==> config.mk <==
export PLATFORM = ihp-sg13g2
export DESIGN_NAME = wb_pwm_leds
export DESIGN_NICKNAME = d
export VERILOG_FILES = /design/src/rtl/wb_pwm_leds_pkg.sv /design/src/rtl/wb_pwm_chan.sv /design/src/rtl/wb_pwm_leds.sv
export SDC_FILE = /design/constraint.sdc
export NUM_CORES = 1
export LEC_CHECK = 0
export BUFFER_PORTS_ARGS = -buffer_cell sg13g2_buf_2
export CAP_MARGIN = 20
export CORE_MARGIN = 20
export CORE_UTILIZATION = 25
export CTS_BUF_LIST = sg13g2_buf_4 sg13g2_buf_8
export CTS_CLUSTER_DIAMETER = 50
export CTS_CLUSTER_SIZE = 6
export DETAILED_ROUTE_END_ITERATION = 12
export GPL_TIMING_DRIVEN = 0
export MAX_ROUTING_LAYER = Metal4
export PLACE_DENSITY = 0.52
export SYNTH_ARGS = -nofsm -noshare
export SYNTH_HDL_FRONTEND = slang
export SYNTH_HIERARCHICAL = 1
export SYNTH_SLANG_ARGS = --single-unit
==> constraint.sdc <==
create_clock -name clk_i -period 3.35 [get_ports clk_i]
set_input_delay 0.1675 -clock clk_i [delete_from_list [all_inputs] [get_ports clk_i]]
set_output_delay 0.1675 -clock clk_i [all_outputs]
set_load 0.05 [all_outputs]
==> src/rtl/wb_pwm_leds_pkg.sv <==
// Shared types and register-layout constants for the Wishbone PWM LED block.
package wb_pwm_leds_pkg;

   typedef enum logic [1:0] {
      MODE_OFF   = 2'b00,
      MODE_ON    = 2'b01,
      MODE_PWM   = 2'b10,
      MODE_BLINK = 2'b11
   } mode_t;

   localparam int CTRL_OFS  = 0;
   localparam int EN_BIT    = 0;
   localparam int PRESC_LSB = 8;
   localparam int DUTY_W    = 8;
   localparam int MODE_LSB  = 8;

endpackage

==> src/rtl/wb_pwm_chan.sv <==
// One LED channel: programmed duty/mode, shadowed active duty, registered LED drive.
module wb_pwm_chan
   import wb_pwm_leds_pkg::*;
(
   input  logic                  clk_sys,
   input  logic                  rst_b,
   input  logic                  wr,
   input  logic [1:0]            sel,
   input  logic [MODE_LSB+1:0]   dat,
   input  logic [DUTY_W-1:0]     pwm_cnt,
   input  logic                  wrap,
   input  logic                  blink,
   input  logic                  en,
   output logic [MODE_LSB+1:0]   rdata,
   output logic                  led
);

   logic [DUTY_W-1:0] duty;
   logic [DUTY_W-1:0] duty_act;
   mode_t             mode;

   always_ff @(posedge clk_sys) begin
      if (!rst_b) begin
         duty     <= '0;
         duty_act <= '0;
         mode     <= MODE_OFF;
         led      <= 1'b0;
      end else begin
         if (wr && sel[0]) duty <= dat[DUTY_W-1:0];
         if (wr && sel[1]) mode <= mode_t'(dat[MODE_LSB +: 2]);
         // active duty only moves at a period boundary so a period is never split
         if (wrap || !en) duty_act <= duty;
         if (!en) begin
            led <= 1'b0;
         end else begin
            case (mode)
               MODE_OFF:   led <= 1'b0;
               MODE_ON:    led <= 1'b1;
               MODE_PWM:   led <= (pwm_cnt < duty_act);
               MODE_BLINK: led <= (pwm_cnt < duty_act) && blink;
               default:    led <= 1'b0;
            endcase
         end
      end
   end

   assign rdata = {mode, duty};

endmodule

==> src/rtl/wb_pwm_leds.sv <==
// Wishbone slave with a CTRL register and CH PWM LED channels sharing one timebase.
module wb_pwm_leds
   import wb_pwm_leds_pkg::*;
#(
   parameter int              WORD      = 16,
   parameter int              CH        = 8,
   parameter int              ADDR_W    = 16,
   parameter logic [ADDR_W-1:0] BASE    = 16'h0040,
   parameter int              BLINK_BIT = 3
) (
   input  logic              clk_i,
   input  logic              rst_ni,
   input  logic              cyc_i,
   input  logic              stb_i,
   input  logic              we_i,
   input  logic [ADDR_W-1:0] adr_i,
   input  logic [WORD/8-1:0] sel_i,
   input  logic [WORD-1:0]   dat_i,
   output logic              ack_o,
   output logic [WORD-1:0]   dat_o,
   output logic [CH-1:0]     leds_o
);

   localparam int OFS_W = $clog2(CH + 1);

   logic             hit;
   logic             req;
   logic             wr;
   logic [OFS_W-1:0] off;
   logic             en;
   logic [7:0]       presc;
   logic [7:0]       presc_cnt;
   logic [7:0]       pwm_cnt;
   logic [BLINK_BIT:0] per_cnt;
   logic             tick;
   logic             wrap;
   logic [WORD-1:0]  rdata;
   logic [MODE_LSB+1:0] ch_rdata [CH];

   assign hit  = (adr_i[ADDR_W-1:OFS_W] == BASE[ADDR_W-1:OFS_W]);
   assign off  = adr_i[OFS_W-1:0];
   assign req  = cyc_i & stb_i & hit & ~ack_o;
   assign wr   = req & we_i;
   assign tick = en && (presc_cnt == presc);
   assign wrap = tick && (pwm_cnt == 8'hFF);

   always_comb begin
      rdata = '0;
      if (off == OFS_W'(CTRL_OFS)) begin
         rdata[EN_BIT]          = en;
         rdata[PRESC_LSB +: 8]  = presc;
      end
      for (int k = 0; k < CH; k++) begin
         if (off == OFS_W'(k + 1)) rdata[MODE_LSB+1:0] = ch_rdata[k];
      end
   end

   // Only the low period-counter bits up to the blink tap are observable, so only those are kept.
   always_ff @(posedge clk_i) begin
      if (!rst_ni) begin
         ack_o     <= 1'b0;
         dat_o     <= '0;
         en        <= 1'b0;
         presc     <= '0;
         presc_cnt <= '0;
         pwm_cnt   <= '0;
         per_cnt   <= '0;
      end else begin
         ack_o <= req;
         dat_o <= req ? rdata : '0;
         if (wr && (off == OFS_W'(CTRL_OFS))) begin
            if (sel_i[0]) en    <= dat_i[EN_BIT];
            if (sel_i[1]) presc <= dat_i[PRESC_LSB +: 8];
         end
         if (!en) begin
            presc_cnt <= '0;
            pwm_cnt   <= '0;
            per_cnt   <= '0;
         end else begin
            // a count already above a lowered presc runs on and wraps at 255
            presc_cnt <= tick ? 8'd0 : presc_cnt + 8'd1;
            if (tick) pwm_cnt <= pwm_cnt + 8'd1;
            if (wrap) per_cnt <= per_cnt + 1'b1;
         end
      end
   end

   for (genvar k = 0; k < CH; k++) begin : g_chan
      wb_pwm_chan u_chan (
         .clk_sys (clk_i),
         .rst_b   (rst_ni),
         .wr      (wr && (off == OFS_W'(k + 1))),
         .sel     (sel_i[1:0]),
         .dat     (dat_i[MODE_LSB+1:0]),
         .pwm_cnt (pwm_cnt),
         .wrap    (wrap),
         .blink   (per_cnt[BLINK_BIT]),
         .en      (en),
         .rdata   (ch_rdata[k]),
         .led     (leds_o[k])
      );
   end

endmodule

# ---- Word-level counts from Yosys, hierarchy flattened
# Cells that the tools add are included.
dict set report word_totals {
  latch_bits 0
  inputBits 39
  ff_bits 198
  output_inout_bits 25
  mem_bits_rw 0
  rom_bits 0
  memories 0
}
dict set report classes {
  order_cmp 8
  shift 0
  n_mul 0
  eq_ne 35
  n_addsub 3
  muxes 18
  bitwise_logic 7
  div 0
  reduce_logical 52
}
# op n
set op_table {}
lappend op_table {{10-bit two-way mux} 8}
lappend op_table {{8-bit < comparator} 8}
lappend op_table {{1-bit logical AND} 35}
lappend op_table {{2-bit equality test, second input constant} 16}
lappend op_table {{1-bit case mux with 4 select lines} 8}
lappend op_table {{8-bit by 1-bit adder with 8-bit output, second input constant} 2}
lappend op_table {{2-bit by 1-bit equality test with 1-bit output, second input constant} 8}
lappend op_table {{4-bit by 3-bit equality test with 1-bit output, second input constant} 4}
lappend op_table {{2-bit logical NOT} 8}
lappend op_table {{12-bit by 3-bit equality test with 1-bit output, second input constant} 1}
lappend op_table {{4-bit by 2-bit equality test with 1-bit output, second input constant} 2}
lappend op_table {{8-bit equality test} 1}
lappend op_table {{8-bit equality test, second input constant} 1}
lappend op_table {{2-bit AND reduction} 4}
lappend op_table {{4-bit by 1-bit adder with 4-bit output, second input constant} 1}
lappend op_table {{1-bit bitwise AND} 4}
lappend op_table {{4-bit by 1-bit equality test with 1-bit output, second input constant} 1}
lappend op_table {{4-bit equality test, second input constant} 1}
lappend op_table {{4-bit logical NOT} 1}
lappend op_table {{1-bit inverter} 3}
lappend op_table {{3-bit AND reduction} 1}
lappend op_table {{3-bit OR reduction} 1}
lappend op_table {{2-bit two-way mux} 1}
lappend op_table {{1-bit logical NOT} 1}
lappend op_table {{2 further kinds} 2}

# ---- Depth between registers and ports, before layout
# Gate-level depths: netlist of run 1.
dict set report depth {
  ltp_word 10
  depth_mapped 10
  mapped_depth_nobuf 7
}

# ---- Cells and area by module
# The synthesis of run 1 kept the hierarchy.
# module seq_area_each_um2 cells_per_inst area_each_um2 n_inst
set by_module_without_submodules {}
lappend by_module_without_submodules {wb_pwm_chan 930.8 94 1763.6 8}
lappend by_module_without_submodules {wb_pwm_leds 2253.5 366 5785.9 1}

# ---- Worst setup path after synthesis of run 1
# Ideal clock, no wire load.
dict set report synth_path {
  path_type {register to register}
  start {register pwm_cnt[1]}
  end {register g_chan[0].u_chan.duty_act[5]}
  path_slack_ps 1645
  t_required_ps 3233
  setup_time_ps 117
  path_buffers 2
  t_arrival_ps 1588
  path_stages_with_launch 9
  path_cell_list {dfrbpq_1 -> and4_1 -> buf_2 -> nand4_1 -> nor4_1 -> nand2b_1 -> buf_4 -> mux2_1 -> and2_1}
}
dict set report synth_via {
  elab_chain_len 3
}
# element line
set synth_lines {}
lappend synth_lines {{start, declared} wb_pwm_leds.sv:33} ;# logic [7:0] pwm_cnt;
lappend synth_lines {{start signal, assigned} wb_pwm_leds.sv:82} ;# if (tick) pwm_cnt <= pwm_cnt + 8'd1;
lappend synth_lines {{8-bit equality test} wb_pwm_leds.sv:45} ;# assign wrap = tick && (pwm_cnt == 8'hFF);
lappend synth_lines {{1-bit logical AND} wb_pwm_leds.sv:45}
lappend synth_lines {{named net wrap} wb_pwm_leds.sv:36} ;# logic wrap;
lappend synth_lines {{1-bit logical OR} wb_pwm_chan.sv:32} ;# if (wrap || !en) duty_act <= duty;
lappend synth_lines {{end signal, assigned} wb_pwm_chan.sv:32}
lappend synth_lines {{end, declared} wb_pwm_chan.sv:19} ;# logic [DUTY_W-1:0] duty_act;
# The timed path passes the listed nets, and every way through them passes these cells.
# A chain may end at the register's enable or synchronous reset.

# ---- Final worst setup path of run 1
dict set report layout_path {
  start {register pwm_cnt[1]}
  end {register g_chan[5].u_chan.duty_act[0]}
}
dict set report layout_via {
  elab_chain_len 3
}
# element line
set layout_lines {}
lappend layout_lines {{8-bit equality test} wb_pwm_leds.sv:45}
lappend layout_lines {{1-bit logical AND} wb_pwm_leds.sv:45}
lappend layout_lines {{named net wrap} wb_pwm_leds.sv:36}
lappend layout_lines {{1-bit logical OR} wb_pwm_chan.sv:32}
lappend layout_lines {{end signal, assigned} wb_pwm_chan.sv:32}
lappend layout_lines {{end, declared} wb_pwm_chan.sv:19}
# The timed path passes the listed nets, and every way through them passes these cells.

==> results of run 1 <==
## final timing paths
path                                  endpoint
setup / recovery  g_chan[5].u_chan/duty_act[0]
hold / removal                        presc[7]
setup reg to reg  g_chan[5].u_chan/duty_act[0]
hold reg to reg                      dat_o[11]
## stage by stage
| stage | power, mW | setup slack (ps) | utilization [%] | hold slack, ps |
|---|---|---|---|---|
| final | 5.126 | 587.3 | 30.30 | 114.2 |
| after detailed placement | 3.372 | -42.40 | 28.76 | 297.2 |
| after floorplan | 3.300 | 1645 | - | 274.1 |
| after global routing | 5.265 | 322.3 | 30.30 | 73.68 |
| after global placement | 3.359 | 232.7 | 28.04 | 300.0 |
| after CTS | 5.152 | 497.0 | 30.30 | 81.55 |
## flip-flops by register name (all words and copies together) (netlist names), 8 cells and up
name,cells
g_chan.u_chan/led,8
pwm_cnt,8
g_chan.u_chan/duty,64
g_chan.u_chan/duty_act,64
presc_cnt,8
dat_o,16
g_chan.u_chan/mode,16
presc,8
## cell type report
| type | count | area, µm² |
|---|---|---|
| multi-input cells | 814 | 9377 |
| fillers | 5211 | 54190 |
| tie cells | 198 | 1437 |
| plain buffers | 55 | 535.2 |
| repair buffers | 136 | 1094 |
| flip-flops and latches | 198 | 9700 |
| inverters | 42 | 228.6 |
| clock buffers | 49 | 1156 |
| clock inverters | 6 | 32.66 |
## layer usage
layer   GRT usage [%]  up-vias  routed length [µm]
Metal1              -     4561                   -
Metal2          15.05     3975               25750
Metal3          10.42      151               22570
Metal4         0.2804        0                1362
Metal5              -        -                   0
## power groups by stage
stage | sequential [mW] | combinational, mW | clock [mW]
2_1_floorplan | 3.23 | 0.0706 | 0
3_3_place_gp | 3.23 | 0.130 | 0
3_5_place_dp | 3.23 | 0.143 | 0
4_1_cts | 3.20 | 0.143 | 1.81
5_1_grt | 3.20 | 0.161 | 1.91
6_report | 3.20 | 0.146 | 1.78
## cell families (layout without fill, tap and decap cells)
kind of cell,count (synthesis),count (layout)
other,9,198
buffers and inverters,97,288
XOR/XNOR,15,15
AND/OR/NAND/NOR,521,521
flip-flops,198,198
multiplexers,167,167
AO/OA/AOI/OAI,111,111
## cells in the mapped netlist
library cell	number	area [µm²]
nand2_1	65	471.7
nor2_1	32	232.2
a21o_1	14	177.8
nand2b_1	84	762.0
nor4_2	2	43.55
xnor2_1	10	145.2
and3_1	7	88.91
nor2b_1	26	235.9
mux2_1	165	2994
buf_8	1	23.59
or3_1	1	12.70
nor3_2	2	32.66
tiehi	9	65.32
nand3_1	34	308.4
or2_1	10	90.72
nor2b_2	8	101.6
nand3b_1	10	127.0
or4_1	1	14.52
buf_4	10	145.2
inv_1	42	228.6
a21oi_1	12	108.9
nand2_2	8	87.09
buf_2	26	235.9
buf_1	18	130.6
xor2_1	5	72.58
nor3_1	10	90.72
or2_2	1	10.89
a221oi_1	41	595.1
dfrbpq_1	198	9700
and4_1	6	87.09
nor4_1	15	163.3
nand4_1	10	108.9
nor2_2	1	10.89
a22oi_1	6	65.09
mux4_1	2	76.20
and2_1	188	1706
o21ai_1	38	344.7
## tightest hold or removal path, delay by kind of cell
family | cells | cell delay (ps)
AND/OR/NAND/NOR | 1 | 70
buffers and inverters | 1 | 60
multiplexers | 1 | 100
==> run summary, run 1 <==
The max-fanout violation count is 1. The remaining antenna violation count came out at 0. The number of max-slew violations in the final report is 0. The synthesized netlist devotes 24.06% of its cell area to simple gates. The summed area of non-filler cells in the final layout is between 20,000 and 25,000 µm². After synthesis the cells add up to 19,890 µm². The routability-driven placement congestion ratio is between 0.5 and 0.6. For this run, the detailed router's first-pass iteration total came to 4. The slowest stage of the critical path is the nor4_2 cell. After the flow finishes, the layout carries non-filler instances totaling 1,498. Cell internal power was estimated by the tool at 4.317 mW. The critical path starts at pwm_cnt[1].

The number of buffers on the longest clock path is 3. The net switching power of the design is approximately 0.81 mW. The number of buffers added by the clock tree synthesis step is 49. The kind of cell with the highest combined delay along the critical path is simple AND/OR/NAND/NOR gates. The violation count after the first detailed-routing iteration is 378. The clock transition at the registers of the reported paths is ~30 ps. The fraction of final layout cells with drive strength greater than 1 is 11.21%. The register share of total power is 62.4%. Entering global routing, the biggest net connects 17 pins. The net count of the finished layout is 1,533. The number of gates resized after CTS was 1.

The relative slew slack came out at 70.79%. The cell area after placement came out at between 20,000 and 25,000 µm². The proportion of synthesized area in mux cells came out at between 15 and 20%. For the pin with the worst max-slew slack, the measured transition is 732.4 ps. The tool flagged a number of max-cap violations equal to 0. The routed length per placed instance came out at 33.17 µm.

The number of H-tree levels came out at 5. The residual DRC count is 0. Clock tree synthesis selected as its root buffer the cell buf_8. Traced cell by cell, the critical path runs through buf_1 > buf_1 > buf_1 > and4_1 > buf_2 > nand4_1 > nor4_2 > nand2b_1 > buf_4 > buf_1 > mux2_1 > and2_1. In this run, placement finished with an instance count of 1,443. The synthesized design contains 198 register bits. The number of cells on the worst reg-to-reg path came out at 12. The checks that failed: max-fanout violations. The vertical extent of the die is 322.1 µm. Setup total negative slack on the finished layout was measured at 0 ps. The data arrival time at the worst-slack endpoint is 2970 ps. The parity-gate share of the synthesized area counting xor and xnor cells is 1.094%.

Across all register-to-register paths, the minimum setup slack is 590 ps. The instance count on the critical path is 12. The area growth from synthesis to final layout came out at 18.42%. The area fraction in compound gates after synthesis is 6.492%. The share of total power dissipated in combinational logic is 2.8%. The starting utilization of the core area came out at between 20 and 30%. The combined buffer and inverter count along the critical path came out at 6. Counting instances, the worst hold path has a depth of 3.

The number of antenna violations at the first check in global routing is 0. The clock tree skew after final layout came out at 9.930 ps. The kind of launch point of the worst setup path is a flop. The number of warnings reported in the yosys synthesis log is 11.

The HPWL after detailed placement is between 30,000 and 40,000 µm. The most used cell along the critical path is buf_1. Post-CTS timing repair inserted 0 buffers for setup. The TritonCTS sink count came out at 198. After layout, the worst path uses 82.47% of the clock period.

The total number of vias came out at between 8,000 and 9,000. The portion of total power attributed to the clock network came out at 34.8%. After synthesis, the largest family of logic cells by area is simple AND/OR/NAND/NOR gates. The worst setup path is of the reg2reg kind. The total wire length after detailed routing came out at 49,680 µm. Timing would allow up to 0.3620 GHz. In this run switching power makes up 15.72% of total power.

The post-layout minimum cycle time came out at 2763 ps. Setup repair after global routing left no endpoint under its margin. The insertion delay of the later-clocked pin in the worst-skew pair is 320 ps. The delay of the slowest cell on the worst path came out at 610 ps. The global-route wire length before repair is 71,880 µm. The final setup violation count is 0. The hold violation count in the final report came out at 0. The total congestion overflow came out at 0.

The combined global-route utilization of all metal layers came out at 8.730%. The startpoint identified for the worst hold timing path is dat_i[15]. Power spread over the standard cell area amounts to about 220 nW/µm². The die is 322.1 µm wide. The via count of the first global-routing pass is 9,028. The core region is 77,750 µm². The peak supply drop is roughly 3700 µV.

The post-cts hold buffer count came out at 0. The floorplan row count is 73. The die area is 103,700 µm². The required time at the worst-slack endpoint came out at 3550 ps. The startpoint identified for the worst register-to-register timing path is pwm_cnt[1].

The post-synthesis average cell area came out at 17.80 µm². Synthesis instantiated 37 different standard cells from the library. The run finished, with violations left.

The number of top-level pins is between 60 and 70. The leakage power figure came out at 3475 nW. STA classifies the critical path endpoint as a flop. TritonCTS built the clock tree. The maximum net fanout on the critical path is 8. The number of instances in the synthesized netlist came out at 1,118. The antenna diode count is 0. The routed via count divided by cell count came out at 5.799. The share of the yosys chip area belonging to registers came out at between 40% and 50%. The number of input and output port buffers inserted came out at 59. The top cell types in the final layout, fill and taps aside, are dfrbpq_1 (198), tiehi (198), and2_1 (188), mux2_1 (165), buf_1 (95). In this run the worst hold path is classified as in2reg. The number of tap cells inserted is 0.
No activity file was read; power rests on OpenSTA's default activity.
==> inputs of run 2 (changes only) <==
- ABC_AREA: not set -> 1
- PLACE_DENSITY: 0.52 -> 0.53
- clock period: 3.35 -> 2.35 ns (I/O delays scaled with it)
==> run summary, run 2 <==
The number of antenna violations at the first check in global routing is 0. The first global-routing pass estimated 71,580 µm of wire. The die area is about 100,000 µm². The count of maximum capacitance violations came out at 0. The largest total area in the synthesized netlist belongs to dfrbpq_1. The fraction of final layout cells with drive strength greater than 1 came out at 21.97%.

The area growth from synthesis to final layout came out at 18.62%. The number of H-tree levels is 5. The largest registers in the layout are g_chan.u_chan/duty x64, g_chan.u_chan/duty_act x64. At the worst endpoint, the required time is 2540 ps. The number of max-slew violations in the final report came out at 0. The path class of the tightest hold or removal check is in2reg. For this run, design rule violations remaining after detail routing come to 0. The leakage power figure came out at 3456 nW. The synthesized flop and latch total came out at 198. In the synthesized netlist, the cells that appear most often are inv_1 (199), dfrbpq_1 (198), a21oi_1 (169).

The instance count on the critical path came out at 13. The top cell types in the final layout, fill and taps aside, are inv_1 (205), tiehi (198), dfrbpq_1 (197), a21oi_1 (169), o21ai_1 (154). Setup violations remaining at the end of the flow were counted as 0. The signal on the critical path passes through buf_2 > nand2_1 > inv_1 > nand2_1 > nor2b_2 > nand2_2 > nor3_2 > buf_8 > nor2b_2 > buf_8 > buf_1 > o21ai_1 > a21oi_2.

The combined buffer and inverter count along the critical path came out at 5. The setup path with the least slack is of type reg2reg. The distinct cell type count after synthesis came out at 31.

The peak supply drop is between 7000 and 8000 µV. After synthesis, flip-flops and latches occupy approximately half of the total area. Wires add up to 48,840 µm. The hold violation count in the final report is 0.

The total number of vias came out at between 9,000 and 10,000. In this run the count of I/O pins placed on the die edge is 64. The worst setup path is captured at a flop. The completed layout was analyzed and its total power is 7.312 mW. The post-route non-filler standard cell count came out at 1,716. The most used flip-flop cell after synthesis is dfrbpq_1. The via count of the first global-routing pass came out at roughly 9,600. Tap insertion was completed with 0 tapcells. Summing all placed instances gives a cell area of ~22,000 µm².

The most frequent cell after synthesis is inv_1. The TritonCTS sink count is 198. The netlist area before placement is 19,790 µm². The floorplan row count came out at 73. TritonCTS built the clock tree. The total congestion overflow came out at 0. The post-layout minimum cycle time came out at ~2100 ps. The floorplan step set the die height to 321.4 µm. Following the worst setup path forward leads to its endpoint at g_chan[1].u_chan/duty_act[5].

The number of cells on the worst reg-to-reg path is 13. The number of buffers added by the clock tree synthesis step is approximately 50. The total number of nets in the final design is about 1,800. The relative slew slack is 82.06%. After layout, the worst path uses 89.67% of the clock period. The slew at the pin closest to its max-slew limit came out at ~450 ps. The max-fanout violation count is 1.

The insertion delay of the later-clocked pin in the worst-skew pair is 320 ps. The maximum clock frequency came out at roughly 0.47 GHz. Leaving out fill and tap cells, the most frequent cell in the layout is inv_1. The clock transition at the registers of the reported paths came out at 30 ps. The delay of the slowest cell on the worst path came out at 460 ps. Dividing total power by cell area gives a power density of 311.5 nW/µm². In this run the remaining antenna-violating nets after routing total 0.

Tracing the worst setup path back leads to its startpoint at pwm_cnt[3]. The number of input and output port buffers inserted is 63. The number of buffers on the longest clock path came out at 3.

The combined global-route utilization of all metal layers came out at 8.619%. A synthesized cell averages 14.80 µm². Setup repair after global routing left no endpoint under its margin. The number of fill cells in the layout came out at 5,265. On the critical path the largest part of the delay comes from buffers and inverters. The floorplan die width is 321.4 µm.

The routed via count divided by cell count is 5.562. The routed length per placed instance came out at 28.46 µm. The core box area is 77,480 µm².

The maximum number of pins on one net before global-route repair came out at 17. The Yosys step of the flow raised 11 warnings. The worst setup path is launched from a flop.

The number of antenna diodes in the final layout is 0. The master of the slowest instance on the critical path is dfrbpq_1. In this run the critical register-to-register path is launched from pwm_cnt[3]. For this configuration, the core starts out at a cell density of 25.54%.

The routability-driven placement congestion ratio is 0.6160. The pre-antenna-repair detailed-routing pass consisted of 4 iterations. The clock tree skew after final layout is 10.92 ps.

STA puts the critical path data arrival time at 2300 ps. The root buffer selected by CTS is buf_8. The violation count after the first detailed-routing iteration came out at 492.

The register-to-register setup slack came out at 240 ps. With fillers left out, the area of the finished cells amounts to 23,480 µm². The reg-to-reg endpoint is g_chan[1].u_chan/duty_act[5]. In the post-synthesis netlist, the biggest area contributors are dfrbpq_1 (49%), a21oi_1 (7.7%), o21ai_1 (7.1%), nand2_2 (6.0%), inv_1 (5.5%). The number of cells after detailed placement is 1,662. The wire-length estimate of the detail-placed layout is 38,100 µm.

The number of instances in the synthesized netlist came out at 1,337. The final reports fail on max-fanout violations. The maximum net fanout on the critical path came out at 8.

The run finished, with violations left. The top-area cell type share of the netlist area came out at 49.01%.
-- run 2: cell types whose count changed after synthesis, sizes merged, moves of 116 or more --
cell / delta
a21oi: +181
and2: -178
inv: +213
mux2: -165
nand2: +160
o21ai: +116
-- run 2: how the worst min path moves through the flow --
stage | start | end | slack (ps) | cells past startpoint
4_1_cts | dat_i[15] | presc[7] | 20 | 5
6_report | dat_i[15] | presc[7] | 60 | 5
2_1_floorplan | rst_ni | per_cnt[3] | 230 | 2
5_1_grt | dat_i[0] | g_chan[7].u_chan/duty[0] | 4 | 3
3_3_place_gp | presc[0] | presc[0] | 280 | 2
3_5_place_dp | g_chan[6].u_chan/duty_act[0] | g_chan[6].u_chan/duty_act[0] | 280 | 2
-- run 2: where the power goes --
part / switching, mW / total (mW) / internal, mW
Combinational: 0.140 / 0.188 / 0.0480
Clock: 1.02 / 2.56 / 1.54
Sequential: 0.00000364 / 4.56 / 4.56
-- run 2: logic make-up after synthesis --
group | synth area share, %
AO/OA/AOI/OAI | 19.33
XOR/XNOR | 1.174
buffers and inverters | 10.69
flip-flops | 49.01
other | 0.3301
AND/OR/NAND/NOR | 19.46
-- run 2: layout make-up --
cell class / instances / area, µm² / share of cell area (%)
Inverter: 255 / 1580 / 6.732
Buffer: 38 / 535.2 / 2.280
Sequential cell: 198 / 9702 / 41.32
Timing Repair Buffer: 135 / 1116 / 4.753
Multi-Input combinational cell: 837 / 7918 / 33.73
Clock inverter: 6 / 32.66 / 0.1391
Clock buffer: 49 / 1156 / 4.923
Tie cell: 198 / 1437 / 6.121
-- run 2: layer usage --
layer   up-vias  GRT usage (%)  wire [µm]
Metal4        0        0.02072       1620
Metal3      208          10.10      21580
Metal5        -              -          0
Metal2     4314          15.35      25650
Metal1     5022              -          -
-- run 2: repair_timing --
item,in CTS,in global routing
gates cloned,0,0
setup buffers,1,0
endpoints found under the setup margin,64,14
resized for setup,2,3
pin swaps,1,0
hold buffers,0,0
-- run 2: metrics by stage --
stage,setup slack (ps),hold WS (ps),utilization [%],TNS (ps)
detailed placement,-1166,279.8,28.73,-65010
global placement,-831.4,277.9,28.05,-47390
floorplan,434.7,233.3,-,0
CTS,84.10,16.09,30.31,0
global route,40.00,4.136,30.30,0
finish,242.7,56.79,30.30,0
-- run 2: worst reg2reg max path, stage delays in order, from the launching register on --
cell,delay [ps]
dfrbpq_1,460
buf_2,320
nand2_1,90
inv_1,40
nand2_1,90
nor2b_2,90
nand2_2,90
nor3_2,110
buf_8,140
nor2b_2,110
buf_8,100
buf_1,150
o21ai_1,150
a21oi_2,50
==> inputs of run 3 (changes only) <==
- SYNTH_HIERARCHICAL: 1 -> not set
==> run summary, run 3 <==
The run finished, with violations left. The checks that failed: max-fanout violations. Sorting the synthesized cells by area gives the leading types as dfrbpq_1 (49%), nand2_1 (7.4%), nor3_1 (7.3%), nor2_1 (6.1%), a22oi_1 (3.7%). The clock transition at the registers of the reported paths came out at 30 ps.

The routed length per placed instance came out at 30.80 µm. In this run the worst setup path terminates at g_chan[1].u_chan.duty_act[1]. The number of post-CTS setup repair buffers is 0. The root buffer cell chosen for the clock tree is buf_8. The Metal4 demand-to-capacity share in global routing came out at 0.3332%. The number of tap cells inserted came out at 0. The global-route wire length before repair is ~80,000 µm. For this run, the number of Yosys warnings is 1. The worst register-to-register path begins at pwm_cnt[5].

The number of buffers on the longest clock path is 3. Leaving out fill and tap cells, the most frequent cells in the layout are nand2_1 (201), dfrbpq_1 (198), tiehi (198), nor2_1 (166), nor3_1 (158). At the end of the flow, the number of nets in the layout was 1,776.

The insertion delay of the later-clocked pin in the worst-skew pair is slightly above 300 ps. The slew at the pin closest to its max-slew limit came out at approximately 500 ps. The max-fanout violation count is 1. The post-route netlist has 13.61% of its cells at a drive strength greater than 1. The total wire length after detailed routing came out at 53,630 µm.

The min-delay analysis places its worst path in the category in2reg. Entering global routing, the biggest net connects 17 pins. Summed over all failing endpoints, the final setup total negative slack is 0 ps. The share of the yosys chip area belonging to registers came out at roughly half. Across all layers, the routed design uses 10,332 vias. The initialized floorplan defines 73 standard-cell rows. The period utilization is 89.44%.

Global routing consumed, on the Metal2 layer, 16.85% of the routing resources. The number of antenna violations at the first check in global routing was 0. The global routing stage identified its most utilized layer as Metal2. The HPWL after detailed placement is 43,150 µm.

At the end of routability-driven placement, the weighted congestion stood at between 0.5 and 0.6. In this run the worst path has a maximum fanout of 8. The count of nets left with antenna violations once routing finished came out at 0. By startpoint and endpoint, the worst setup path is classified as reg2reg.

The register-to-register setup slack is 250 ps. Counting instances in the post-synthesis netlist gives the leading cell types as nand2_1 (201), dfrbpq_1 (198), nor2_1 (166). The core box area is 77,350 µm². Counting distinct cell types in the post-synthesis netlist gives 29. The hold violation count in the final report is 0. The completed layout was analyzed and its total power is 7.286 mW. The cell taking the most area after synthesis is dfrbpq_1. The largest registers in the layout are g_chan.u_chan.duty x64, g_chan.u_chan.duty_act x64. Counting cells, the worst reg-to-reg path comes to 15. The leading cell type in the layout, fill and taps excluded is nand2_1. Clock tree synthesis found a total of 198 sinks. The iteration count of the initial detailed-routing pass came out at 4. The final design utilization came out at 30.42%. The antenna diode count came out at 0.

Across the run, the number of max-cap violations was 0. The kind of launch point of the worst setup path is a flop. The final setup violation count is 0. The number of H-tree levels is 5. In the routed design, unresolved DRC markers number 0. The fraction of Metal3 tracks used by global routing is 10.89%. The reg-to-reg endpoint is g_chan[1].u_chan.duty_act[1]. After the first detailed-routing iteration, the DRC count stood at 567. The top-area cell type share of the netlist area came out at 49.29%. The number of max-slew violations in the final report was 0. The leakage power figure is 3421 nW. The netlist area before placement is approximately 20,000 µm². The total congestion overflow is 0. The number of input and output port buffers inserted is 53. The relative slew slack came out at 79.50%. The routed via count divided by cell count is 5.935. On the final layout, the worst clock skew is 6.628 ps. The synthesized flop and latch total is around 200. The data arrival time at the worst-slack endpoint is 2300 ps. The peak supply drop came out at 6171 µV.

The number of top-level pins is 64. The number of buffers added by the clock tree synthesis step is 49. In this run the worst setup path begins at pwm_cnt[5]. For this configuration, the core starts out at a cell density of approximately 25%.

Compared with the post-synthesis result, the final layout area differs by 19.55%. A synthesized cell averages 14.65 µm². The required time at the worst-slack endpoint came out at 2550 ps. Subtracting the final worst setup slack from the clock period gives ~2100 ps. Setup repair after global routing left no endpoint under its margin. Synthesis produced about 1,300 cells. The primary flip-flop cell chosen by synthesis mapping is dfrbpq_1. The floorplan die width came out at 320.6 µm. Yosys instantiated no cell more often than nand2_1.

The die area is between 100,000 and 150,000 µm². The CTS tree is built. The combined global-route utilization of all metal layers is 9.483%. STA classifies the critical path endpoint as a flop. The maximum clock frequency came out at 0.4758 GHz. The ratio of total power to cell area is 309.7 nW/µm². The die is roughly 320 µm tall. The via count of the first global-routing pass is 10,298.
==> run 3: area by class of cell <==
class | instances | area, µm²
plain buffers | 97 | 1098
clock buffers | 49 | 1156
clock inverters | 6 | 32.66
fillers | 5310 | 53820
inverters | 122 | 667.7
multi-input cells | 925 | 8210
flip-flops and latches | 198 | 9700
tie cells | 198 | 1437
repair buffers | 146 | 1228
==> run 3: timing repair <==
item                                    CTS  global route
endpoints found under the hold margin     6             0
hold buffers                              6             0
gates resized for setup                   5             4
endpoints found under the setup margin   44            34
==> run 3: logic make-up after synthesis <==
family,Yosys count,synth area share (%)
buf+inv,219,8.962
simple gates,703,29.87
flops,198,49.29
xor+xnor,9,0.6639
compound gates,213,11.17
other cells,1,0.03688
==> run 3: power breakdown <==
group / internal (mW) / switching, mW
combinational: 0.0515 / 0.148
sequential: 4.56 / 0.00000381
clock: 1.54 / 0.987
total: 6.15 / 1.13
==> run 3: worst max-delay path: stages, from the launching register on <==
cell	delay [ps]
dfrbpq_1	170
buf_2	80
buf_2	170
inv_1	160
buf_2	210
nor2_2	100
nand2_2	60
nor2_2	120
nand2_2	80
buf_8	100
buf_16	80
buf_4	150
buf_8	110
buf_1	190
a21oi_1	140
nor2_1	60
==> run 3: worst min-delay path by stage <==
stage	start	to	slack, ps	cells after the start
CTS	dat_i[0]	g_chan[4].u_chan.duty[0]	50	3
global route	dat_i[0]	g_chan[4].u_chan.duty[0]	50	3
global placement	presc[5]	dat_o[13]	300	2
floorplan	sel_i[0]	en	240	2
finish	rst_ni	presc[0]	70	4
detailed placement	presc[5]	dat_o[13]	290	2
==> run 3: per-stage QoR <==
stage | std cells | instance area [µm²] | setup WS (ps) | hold WS (ps)
after floorplan | 1540 | 21110 | 1053 | 242.7
after global placement | 1593 | 21590 | 562.3 | 296.6
after detailed placement | 1680 | 22220 | -386.2 | 294.2
after CTS | 1741 | 23520 | 61.59 | 47.57
after global routing | 1741 | 23530 | 86.47 | 48.89
final | 1741 | 23530 | 248.2 | 69.13
==> run 3: per-layer routing <==
metal   wire length (µm)  vias to the layer above
Metal5                 0                        -
Metal4              2899                        0
Metal3             23540                      352
Metal2             27190                     4760
Metal1                 -                     5220
